### config.mk
export PLATFORM = ihp-sg13g2
export DESIGN_NAME = multiplex_display_n
export DESIGN_NICKNAME = d
export VERILOG_FILES = /design/src/rtl/mux_display_pkg.sv /design/src/rtl/seg7_decoder.sv /design/src/rtl/multiplex_display_n.sv
export SDC_FILE = /design/constraint.sdc
export NUM_CORES = 1
export LEC_CHECK = 0
export ABC_CLOCK_PERIOD_IN_PS = 1550
export BUFFER_PORTS_ARGS = -buffer_cell sg13g2_buf_4
export CAP_MARGIN = 0
export CORE_ASPECT_RATIO = 0.6
export CORE_UTILIZATION = 50
export CTS_CLUSTER_DIAMETER = 200
export DETAILED_ROUTE_END_ITERATION = 10
export GPL_ROUTABILITY_DRIVEN = 0
export PLACE_DENSITY = 0.8
export SYNTH_ARGS = -nofsm -noshare
export SYNTH_HDL_FRONTEND = slang
export SYNTH_HIERARCHICAL = 1
export SYNTH_SLANG_ARGS = --single-unit
### constraint.sdc
create_clock -name clk -period 1.55 [get_ports clk]
set_clock_uncertainty 0.1 [all_clocks]
set_input_delay 0.465 -clock clk [delete_from_list [all_inputs] [get_ports clk]]
set_output_delay 0.465 -clock clk [all_outputs]
set_load 0.03 [all_outputs]
### src/rtl/mux_display_pkg.sv
// Shared types and the hex-to-7-segment pattern table for the multiplexed display.
package mux_display_pkg;

    typedef enum logic {BLANK = 1'b0, ON = 1'b1} mux_state_t;

    // Active-high patterns, bit 6 = g ... bit 0 = a, index = hex value.
    localparam logic [6:0] HEX7 [16] = '{
        7'h3F, 7'h06, 7'h5B, 7'h4F, 7'h66, 7'h6D, 7'h7D, 7'h07,
        7'h7F, 7'h6F, 7'h77, 7'h7C, 7'h39, 7'h5E, 7'h79, 7'h71
    };

endpackage

### src/rtl/seg7_decoder.sv
// Combinational hex nibble to active-high 7-segment pattern.
module seg7_decoder
    import mux_display_pkg::*;
(
    input  logic [3:0] value,
    output logic [6:0] seg
);

    assign seg = HEX7[value];

endmodule

### src/rtl/multiplex_display_n.sv
// N-digit time-multiplexed 7-segment driver with blanking gap, leading-zero
// suppression, per-digit enable and frame-synchronous shadow loading.
module multiplex_display_n
    import mux_display_pkg::*;
#(
    parameter int N_DIGITS       = 4,
    parameter int REFRESH_CYCLES = 1000,
    parameter int BLANK_CYCLES   = 16,
    parameter bit SEG_ACTIVE_LOW = 1'b1,
    parameter bit AN_ACTIVE_LOW  = 1'b0
) (
    input  logic                  clk,
    input  logic                  rst_n,
    input  logic [4*N_DIGITS-1:0] digits,
    input  logic [N_DIGITS-1:0]   dp_in,
    input  logic [N_DIGITS-1:0]   digit_en,
    input  logic                  lz_suppress,
    input  logic                  load,
    output logic [6:0]            segments,
    output logic                  dp,
    output logic [N_DIGITS-1:0]   anode,
    output logic                  frame_tick
);

    localparam int MAXC = (REFRESH_CYCLES > BLANK_CYCLES) ? REFRESH_CYCLES : BLANK_CYCLES;
    localparam int CW   = $clog2(MAXC + 1);
    localparam int IW   = (N_DIGITS > 1) ? $clog2(N_DIGITS) : 1;

    localparam logic [CW-1:0] R_LAST = CW'(REFRESH_CYCLES - 1);
    localparam logic [CW-1:0] B_LAST = CW'((BLANK_CYCLES > 0) ? BLANK_CYCLES - 1 : 0);
    localparam logic [IW-1:0] I_LAST = IW'(N_DIGITS - 1);
    // With no blanking gap the BLANK phase never exists, so start straight in ON.
    localparam mux_state_t RST_STATE = (BLANK_CYCLES > 0) ? BLANK : ON;

    mux_state_t                 state_q, state_d;
    logic [IW-1:0]              idx_q, idx_d;
    logic [CW-1:0]              cnt_q, cnt_d;
    logic                       pending_q, pending_d;
    logic [N_DIGITS-1:0][3:0]   shadow_q, shadow_d;
    logic [N_DIGITS-1:0]        sdp_q, sdp_d;

    logic       capture;
    logic       upper_nz, suppressed, lit;
    logic [3:0] sel_digit;
    logic       sel_dp;
    logic [6:0] seg_hi;

    always_comb begin
        state_d = state_q;
        idx_d   = idx_q;
        cnt_d   = cnt_q + 1'b1;
        case (state_q)
            BLANK: begin
                if (cnt_q == B_LAST) begin
                    state_d = ON;
                    cnt_d   = '0;
                end
            end
            ON: begin
                if (cnt_q == R_LAST) begin
                    cnt_d   = '0;
                    idx_d   = (idx_q == I_LAST) ? '0 : idx_q + 1'b1;
                    state_d = (BLANK_CYCLES > 0) ? BLANK : ON;
                end
            end
            default: state_d = RST_STATE;
        endcase
    end

    assign frame_tick = (state_q == ON) && (idx_q == I_LAST) && (cnt_q == R_LAST);
    assign capture    = frame_tick && (pending_q || load);

    always_comb begin
        shadow_d  = capture ? digits : shadow_q;
        sdp_d     = capture ? dp_in : sdp_q;
        pending_d = capture ? 1'b0 : (pending_q | load);
    end

    always_ff @(posedge clk or negedge rst_n) begin
        if (!rst_n) begin
            state_q   <= RST_STATE;
            idx_q     <= '0;
            cnt_q     <= '0;
            pending_q <= 1'b0;
            shadow_q  <= '0;
            sdp_q     <= '0;
        end else begin
            state_q   <= state_d;
            idx_q     <= idx_d;
            cnt_q     <= cnt_d;
            pending_q <= pending_d;
            shadow_q  <= shadow_d;
            sdp_q     <= sdp_d;
        end
    end

    // A digit is a leading zero when it and every more significant digit are 0.
    always_comb begin
        upper_nz = 1'b0;
        for (int j = 0; j < N_DIGITS; j++) begin
            if (j >= int'(idx_q) && shadow_q[j] != 4'h0) upper_nz = 1'b1;
        end
        sel_digit  = shadow_q[idx_q];
        sel_dp     = sdp_q[idx_q];
        suppressed = lz_suppress && (idx_q != '0) && !upper_nz && !sel_dp;
        lit        = (state_q == ON) && digit_en[idx_q] && !suppressed;
    end

    seg7_decoder u_dec (
        .value (sel_digit),
        .seg   (seg_hi)
    );

    always_comb begin
        anode    = (lit ? (N_DIGITS'(1) << idx_q) : '0) ^ {N_DIGITS{AN_ACTIVE_LOW}};
        segments = (lit ? seg_hi : 7'h00) ^ {7{SEG_ACTIVE_LOW}};
        dp       = (lit & sel_dp) ^ SEG_ACTIVE_LOW;
    end

endmodule

---- After elaboration in Yosys (flattened, before gate mapping) ----
Memory sizes are Yosys's and may differ from the RTL's.
Cells that the tools add are included.
word-level totals
  bits in writable memories ............... 0
  input bits .............................. 28
  word-level logic and storage cells ...... 70
  bits in read-only memories .............. 112
  output and inout port bits .............. 13
  memories ................................ 1
  bits in latches ......................... 0
  flip-flop bits (word level) ............. 34
memories
  memory           depth  width  read ports  clocked after Yosys merged registers in  write ports  line               RTL
  (no name shown)  16     7      1           0                                        0            seg7_decoder.sv:9  assign seg = HEX7[value];
operators by class
  add/sub/neg operators ................... 2
  reduce and logical (&&, ||, !) cells .... 21
  bitwise gates (word level) .............. 6
  multipliers ............................. 0
  equality and inequality tests ........... 3
  magnitude comparators ................... 5
  shift operators ......................... 1
  divide/modulo/power cells ............... 0
  multiplexer cells ....................... 22
operator list
  cell                                                              count
  two-way mux 7 bit                                                 3
  two-way mux 10 bit                                                2
  case mux 10 bit (2 select lines)                                  1
  nonzero test 4 bit                                                4
  logical AND 1 bit                                                 11
  adder 10 x 1 -> 10 bit, second input constant                     1
  == test 10 bit, second input constant                             1
  == test 10 x 4 -> 1 bit, second input constant                    1
  two-way mux 1 bit                                                 9
  binary-select mux 4 bit (select 2 bit)                            1
  two-way mux 4 bit                                                 2
  inverter 7 bit                                                    1
  greater-or-equal comparator 5 bit, second input constant          1
  inverter 4 -> 5 bit                                               1
  binary-select mux 1 bit (select 2 bit)                            2
  greater-or-equal comparator 1 x 2 -> 1 bit, first input constant  2
  << shifter 1 x 2 -> 4 bit, first input constant                   1
  logical NOT 1 bit                                                 3
  < comparator 2 x 3 -> 1 bit, second input constant                1
  adder 2 x 1 -> 2 bit, second input constant                       1
  == test 2 bit, second input constant                              1
  greater-or-equal comparator 2 bit, first input constant           1
  two-way mux 2 bit                                                 1
  inverter 1 bit                                                    2
  other kinds (6)                                                   6

---- Depth between registers and ports, before layout ----
Gate-level depths: netlist of run 1.
  word-level depth ........................ 13
  gate-level depth with buffers ........... 7
  depth with buffers taken out ............ 5

---- Modules after synthesis ----
The synthesis of run 1 kept the hierarchy.
by module, submodules not included
  module               cells an instance  area an instance (um^2)  instances  sequential area each (um^2)
  multiplex_display_n  143                3077.2                   1          1665.6
  seg7_decoder         33                 386.3                    1          0.0

---- Least setup slack after synthesis of run 1 ----
Ideal clock, no wire load.
  path type ............................... register -> output
  from .................................... register idx_q[1]
  to ...................................... output port segments[0]
  buffers on the path ..................... 2
  setup slack ............................. -0.265 ns
  required time ........................... 0.985 ns
  stages on the path, launching flop included .. 8
  data arrival time ....................... 1.250 ns
  path through ............................ dfrbpq_1 > buf_2 > mux4_1 > buf_16 > xor2_1 > nand3_1 > nor2b_1 > nand3_1
between the ends
  elaborated cells on any way between the ends .. 31
  classes of those cells .................. 3 x order compare; 13 x mux; 2 x bitwise; 12 x reduce/logical; 1 x memory
RTL lines
  what                                                   line                        RTL
  start, declared                                        multiplex_display_n.sv:36   logic [IW-1:0] idx_q, idx_d;
  start signal, assigned                                 multiplex_display_n.sv:89   idx_q <= idx_d;
  binary-select mux 4 bit (select 2 bit)                 multiplex_display_n.sv:103  sel_digit = shadow_q[idx_q];
  two-way mux 4 bit (implied by the code)                multiplex_display_n.sv:103
  named net sel_digit[2]                                 multiplex_display_n.sv:44   logic [3:0] sel_digit;
  inverter 4 -> 5 bit (implied by the code)              seg7_decoder.sv:9
  memory read (16 x 7 bit)                               -
  two-way mux 7 bit (implied by the code) (2 in series)  seg7_decoder.sv:9
  named net seg_hi[0]                                    multiplex_display_n.sv:46   logic [6:0] seg_hi;
  two-way mux 7 bit                                      multiplex_display_n.sv:116  segments = (lit ? seg_hi : 7'h00) ^ {7{SEG_ACTIVE_LOW}};
  inverter 7 bit (no source line)                        -
  end, declared                                          multiplex_display_n.sv:19   output logic [6:0] segments,
The timed path passes the listed nets, and every way through them passes these cells. The select of a mux whose other input is x is not followed.

---- Worst setup path after layout of run 1 ----
  from .................................... register idx_q[1]
  to ...................................... output port segments[1]
The elaborated chain is that of the path after synthesis.

==> run metrics, run 1 <==
outcome finished with violations; failing checks negative setup slack; buffer depth of the longest clock path 2; Metal2 wire length about 4000 um; most area-consuming cells after synthesis sg13g2_dfrbpq_1 48%, sg13g2_mux2_1 11%, sg13g2_mux4_1 6.6%; xor-xnor portion of the synthesized cell area 0.0503; number of max-fanout violations in the final report 0; Total Power Consumption about 0.0017 W; slew of the pin with the lowest slew margin around 0.28 ns; Initial Utilization 0.535; post-synthesis compound-gate area fraction 0.0455; standard-cell rows 16; post-synthesis cell type count 31; area of the die 14,200 um2; GR Util All Layers 0.0765; Synth Cell Area 3460 um2; number of inserted diodes 0; Post-Syn Nets approximately 200; post-synthesis share of cell area spent on and, or, nand and nor gates 0.184; CTS H-Tree Depth 3; Die Ht between 90 and 100 um; Required @ worst endpoint 0.98 ns; largest area contributor in the synthesized netlist sg13g2_dfrbpq_1; detailed-routed wire length on Metal4 around 360 um; non-filler instance count after layout about 270; overall via count from detail_route 1,710; Syn-to-layout area delta 37.8%; startpoint class of the critical path flop; share of the clock period used by the worst path after layout 1.26; remaining global-route overflow 0; global-route wire length before repair 11,700 um; combinational family with the most area after synthesis simple AND/OR/NAND/NOR gates; setup slack after layout -0.410 ns; slowest cell on the critical path sg13g2_mux4_1; total negative slack -3.88 ns; via count of the first global-routing pass around 1,800; number of flip-flops and latches in the synthesized netlist 34; post-route DRC violation count 0; Tmin final 1.96 ns; worst-path cell chain buf_8 > mux4_1 > buf_2 > o21ai_1 > a22oi_1 > nand3_1 > buf_4; max_cap viols 0; tightest hold margin approximately 0.19 ns; area share of the leading cell type in the synthesized netlist 0.481; Tightest Hold Check Type reg2reg; Taps Inserted 0; first-pass iteration count of the detailed router 4; Core ar. 6470 um2; insertion delay to the later sink of the worst-skew pair 0.23 ns; via density per instance between 6 and 7; Metal3 WL 3330 um; Hold-fix buffers, CTS 0; antenna-violating nets left 0; TritonCTS buffer count 9; die width ~140 um; post-placement cell count 244; maximum single-stage delay on the critical path approximately 0.29 ns; Max Fclk around 510 MHz; critical path data arrival time roughly 1.4 ns; TritonCTS clock tree built; estimated wirelength of the detail-placed design 5640 um; final count of hold timing violations 0; Mapped Avg Cell Area roughly 20 um2; antenna violations before repair 0; Final #Nets slightly below 300; maximum net fanout on the critical path 5; setup slack at placement -0.205 ns; static leakage around 160 nW; TritonCTS sink count 34; I/O Buffers 40; proportion of layout cells with a drive suffix above 1 0.357; worst-case headroom to the max-slew limit 0.889; Final setup viols 12; number of synthesis warnings 4; Worst Setup Path Type reg2out; Peak supply drop 4530 uV; setup repair after global routing missed its margin true; clock-pin slew reported for the worst setup and hold paths after clock tree synthesis 0.04 ns; P per Cell Area roughly 360 nW/um2; number of ports placed on the die boundary 41; pin count of the biggest net entering global routing 9; endpoint type of the worst setup path primary output; sequential element share of the synthesized area 0.481; master cell of the clock root buffer sg13g2_buf_4; wire length per cell approximately 29 um; sum of routed wire length over all layers between 7000 and 8000 um; number of standard cells after synthesis between 150 and 200; Max Slew Vio Count 0; Starting DRT DRC Count between 100 and 150; share of synthesized area spent on multiplexers 0.176
kinds of logic (layout without fill, tap and decap cells):
family / count (synthesis) / after routing
flip-flops: 34 / 34
multiplexers: 27 / 27
buffers and inverters: 20 / 113
XOR/XNOR: 12 / 12
AND/OR/NAND/NOR: 67 / 67
AO/OA/AOI/OAI: 16 / 16
where the power goes:
part           internal (W)             switching [W]
clock network      0.000224                  0.000216
registers           0.00117  0.0000000000000000000104
logic             0.0000510                 0.0000370
total               0.00145                  0.000253
critical path, delay by kind of cell (launching register included):
kind                   cells  cell delay (ns)
buffers and inverters      3             0.34
multiplexers               1             0.29
AND/OR/NAND/NOR            1             0.07
AO/OA/AOI/OAI              2             0.20
flip-flops                 1             0.27
cells in the final DEF, fill, tap and decap left out, types with 3 or more instances in the layout:
master / synthesis / routed
sg13g2_nor4_1: 5 / 4
sg13g2_nand3_1: 15 / 15
sg13g2_buf_4: 2 / 50
sg13g2_dfrbpq_1: 34 / 29
sg13g2_xor2_1: 7 / 7
sg13g2_nand2_1: 10 / 8
sg13g2_xnor2_1: 5 / 5
sg13g2_mux2_1: 21 / 21
sg13g2_and4_1: 4 / 3
sg13g2_inv_1: 8 / 13
sg13g2_dfrbpq_2: 0 / 5
sg13g2_o21ai_1: 5 / 5
sg13g2_a21oi_1: 5 / 3
sg13g2_buf_8: 2 / 11
sg13g2_and2_1: 4 / 3
sg13g2_mux4_1: 6 / 6
sg13g2_a22oi_1: 5 / 5
sg13g2_nor3_2: 1 / 5
sg13g2_nor2_2: 1 / 3
sg13g2_buf_2: 1 / 7
sg13g2_nor2_1: 13 / 11
sg13g2_buf_1: 5 / 28
repair_timing:
action | CTS | global route
setup buffers | 8 | 6
endpoints found under the hold margin | 0 | 0
resized for setup | 31 | 15
pin swaps | 23 | 15
endpoints found under the setup margin | 13 | 25
layer usage:
| layer | GRT usage | up-vias | part of all wire |
|---|---|---|---|
| Metal5 | 0 | - | 0.00026 |
| Metal4 | 0.00238 | 2 | 0.046 |
| Metal3 | 0.118 | 66 | 0.43 |
| Metal2 | 0.197 | 795 | 0.52 |
| Metal1 | - | 847 | - |
metrics by stage:
| step | utilization | instance area, um2 |
|---|---|---|
| finish | 0.737 | 4770 |
| global route | 0.737 | 4770 |
| CTS | 0.726 | 4700 |
| global placement | 0.653 | 4230 |
| detailed placement | 0.653 | 4230 |
| floorplan | - | 3510 |
sequential cells by signal, indices dropped and copies added, names as in the netlist:
name / count
shadow_q: 16
cnt_q: 10
sdp_q: 4
idx_q: 2
pending_q: 1
state_q: 1
cells in the mapped netlist, drive strengths merged:
library cell,n
a21o,1
mux4,6
dfrbpq,34
and2,4
nand3,15
nor2,14
nand2,10
a21oi,5
buf,11
or4,2
xnor2,5
a22oi,5
mux2,21
and4,4
o21ai,5
nor4,6
nor2b,2
nand2b,4
xor2,7
nand3b,1
nor3,5
inv,9
path summary, 6_finish.rpt:
kind	slack (ns)	from	end	cells after the start
worst max-delay path	-0.41	idx_q[1]	segments[1]	7
max in group asynchronous	0.69	rst_n	cnt_q[8]	2
worst min-delay path	0.19	cnt_q[0]	cnt_q[0]	1
worst min register to register	0.19	cnt_q[0]	cnt_q[0]	1
min in group asynchronous	0.34	rst_n	sdp_q[1]	1
worst max register to register	0.07	idx_q[1]	shadow_q[15]	9
layout make-up:
type / count / area (um2)
Fill cell: 240 / 1700
Clock buffer: 9 / 131
Multi-Input combinational cell: 122 / 1660
Inverter: 9 / 63.5
Timing Repair Buffer: 89 / 1210
Clock inverter: 6 / 32.7
Sequential cell: 34 / 1670
Note: power is estimated with default switching activity, not from simulation.
==> run 2: changes to the inputs <==
--- a/config.mk
+++ b/config.mk
@@ -14,6 +14,7 @@
 export DETAILED_ROUTE_END_ITERATION = 10
 export GPL_ROUTABILITY_DRIVEN = 0
 export PLACE_DENSITY = 0.8
+export SKIP_LAST_GASP = 1
 export SYNTH_ARGS = -nofsm -noshare
 export SYNTH_HDL_FRONTEND = slang
 export SYNTH_HIERARCHICAL = 1
==> run 2 against run 1 <==
Effect of this change:
- the run still ends with negative setup slack unresolved
- register-to-register slack is essentially flat
- clock-buffer cell count is the same
- final cell count is the same
- sequential power is essentially flat
- sequential share of layout area is essentially flat
- worst setup slack gained 0.0038 ns
- total power is essentially flat
- fmax grew 0.19%
- clock power is essentially flat
- utilization is essentially flat
- cell area is essentially flat
- largest power group unchanged
==> run metrics, run 2 (synthesized netlist as in run 1, its figures left out) <==
biggest registers after layout shadow_q x16, cnt_q x10, sdp_q x4 (unchanged); Final setup viols 12 (unchanged); slew of the pin with the lowest slew margin 0.272 ns (was 0.278 ns); most used cells in the layout excluding fill and tap cells 50 x sg13g2_buf_4, 30 x sg13g2_dfrbpq_1, 28 x sg13g2_buf_1 (was 50 x sg13g2_buf_4, 29 x sg13g2_dfrbpq_1, 28 x sg13g2_buf_1); TritonCTS clock tree built (unchanged); crit path from idx_q[1] (unchanged); Syn-to-layout area delta 37.7% (was 37.8%); Die Ht 99.5 um (unchanged); via density per instance 6.36 (about the same); clock-pin slew reported for the worst setup and hold paths after clock tree synthesis 0.04 ns (about the same); Total Power Consumption 0.00170 W (about the same); maximum single-stage delay on the critical path 0.29 ns (about the same); Initial Utilization 0.535 (unchanged); slowest cell on the critical path sg13g2_mux4_1 (unchanged); die width 142 um (unchanged); Core ar. 6470 um2 (unchanged); buffer depth of the longest clock path 2 (unchanged); leading cell type in the layout, fill and taps excluded sg13g2_buf_4 (unchanged); beginning of the worst register-to-register path idx_q[1] (unchanged); number of cell instances on the worst register-to-register path 9 (unchanged); I/O Buffers 40 (unchanged); register ranked first by flip-flop count shadow_q (unchanged); global-route wire length before repair 11,700 um (unchanged); TritonCTS buffer count 9 (unchanged); Metal2 wire length 3960 um (was 4000 um); TritonCTS sink count 34 (unchanged); post-placement cell count 244 (unchanged); Required @ worst endpoint 0.98 ns (about the same); post-route DRC violation count 0 (unchanged); setup slack, reg-to-reg 0.07 ns (about the same); worst-case headroom to the max-slew limit 0.891 (was 0.889); remaining global-route overflow 0 (unchanged); antenna violations before repair 0 (unchanged); worst-path cell chain buf_8 > mux4_1 > buf_2 > o21ai_1 > a22oi_1 > nand3_1 > buf_4 (unchanged); max FFs per register 16 (unchanged); number of max-fanout violations in the final report 0 (unchanged); setup repair after global routing missed its margin true (unchanged); share of the clock period used by the worst path after layout 1.26 (about the same); wire length per cell 28.5 um (was 28.6 um); Max Slew Vio Count 0 (unchanged); non-filler instance count after layout 269 (unchanged); insertion delay to the later sink of the worst-skew pair 0.23 ns (about the same); total negative slack -3.89 ns (was -3.88 ns); setup slack after layout -0.406 ns (was -0.410 ns); critical path data arrival time 1.39 ns (about the same); static leakage 155 nW (about the same); estimated wirelength of the detail-placed design 5640 um (unchanged); area of the die 14,200 um2 (unchanged); final count of hold timing violations 0 (unchanged); startpoint class of the critical path flop (unchanged); part of the power in combinational logic 0.052 (about the same); Taps Inserted 0 (unchanged); final standard cell area without fillers 4770 um2 (about the same); Peak supply drop 4530 uV (about the same); max_cap viols 0 (unchanged); detailed-routed wire length on Metal4 408 um (was 356 um); clock network fraction of design power 0.260 (was 0.259); Tmin final 1.96 ns (about the same); power dissipated by switching net loads 0.000254 W (was 0.000253 W); CTS H-Tree Depth 3 (unchanged); master cell of the clock root buffer sg13g2_buf_4 (unchanged); Max Fclk 511 MHz (was 510 MHz); proportion of layout cells with a drive suffix above 1 0.353 (was 0.357); sum of routed wire length over all layers 7660 um (was 7690 um); overall via count from detail_route 1,712 (was 1,710); standard-cell rows 16 (unchanged); P per Cell Area 357 nW/um2 (was 356 nW/um2); endpoint type of the worst setup path primary output (unchanged); last element of the critical path segments[1] (unchanged); Worst Setup Path Type reg2out (unchanged); Hold-fix buffers, CTS 0 (unchanged); Metal3 WL 3300 um (was 3330 um); antenna-violating nets left 0 (unchanged); GR Util All Layers 0.0765 (unchanged); pin count of the biggest net entering global routing 9 (unchanged); maximum net fanout on the critical path 5 (unchanged); number of ports placed on the die boundary 41 (unchanged); via count of the first global-routing pass 1,758 (unchanged); Tightest Hold Check Type reg2reg (unchanged); outcome finished with violations (unchanged); Final #Nets 293 (unchanged); failing checks negative setup slack (unchanged); cell area after placement 4230 um2 (unchanged); setup slack at placement -0.205 ns (unchanged); endpoint of the most critical register-to-register path shadow_q[15] (unchanged); number of inserted diodes 0 (unchanged); Starting DRT DRC Count 138 (was 105); net switching fraction of the power 0.149 (about the same); first-pass iteration count of the detailed router 4 (unchanged); Internal Dissipation 0.00145 W (about the same); power share of the sequential group 0.689 (about the same)
## run 2: what timing repair did
action | CTS | global route
endpoints found under the setup margin | 13 | 25
setup buffers | 8 | 6
resized for setup | 31 | 14
pin swaps | 23 | 15
## run 2: through the flow
stage / hold slack (ns) / util
after detailed placement: 0.200 / 0.653
final: 0.184 / 0.737
after global routing: 0.200 / 0.737
after CTS: 0.185 / 0.726
after floorplan: 0.169 / -
after global placement: 0.181 / 0.653
## run 2: worst max-delay path: cells and delay by family, from the launching register on
kind | cells | cell delay, ns
buf+inv | 3 | 0.34
compound gates | 2 | 0.19
flops | 1 | 0.27
mux | 1 | 0.29
simple gates | 1 | 0.07
## run 2: worst min path at each step
stage                     startpoint        to  depth (start not counted)
after floorplan             cnt_q[2]  cnt_q[2]                          1
after global placement      cnt_q[2]  cnt_q[2]                          1
after detailed placement    cnt_q[1]  cnt_q[1]                          1
after CTS                   cnt_q[0]  cnt_q[0]                          1
after global routing        cnt_q[0]  cnt_q[0]                          1
final                       cnt_q[0]  cnt_q[0]                          1
## run 2: power groups by stage
stage	combinational [W]	clock [W]	sequential [W]
finish	0.0000878	0.000442	0.00117
global route	0.0000934	0.000486	0.00117
CTS	0.0000879	0.000447	0.00117
detailed placement	0.0000830	0	0.00118
global placement	0.0000798	0	0.00118
floorplan	0.0000192	0	0.00118
## run 2: cell type report
class / count / area, um2
clock buffers: 9 / 131
clock inverters: 6 / 32.7
fillers: 240 / 1700
inverters: 9 / 63.5
multi-input cells: 122 / 1660
flip-flops and latches: 34 / 1670
repair buffers: 89 / 1210
## run 2: metal layers
| layer | up-vias | part of all wire | GRT usage |
|---|---|---|---|
| Metal5 | - | 0 | 0 |
| Metal4 | 0 | 0.053 | 0.00238 |
| Metal3 | 74 | 0.43 | 0.118 |
| Metal2 | 790 | 0.52 | 0.197 |
| Metal1 | 848 | - | - |
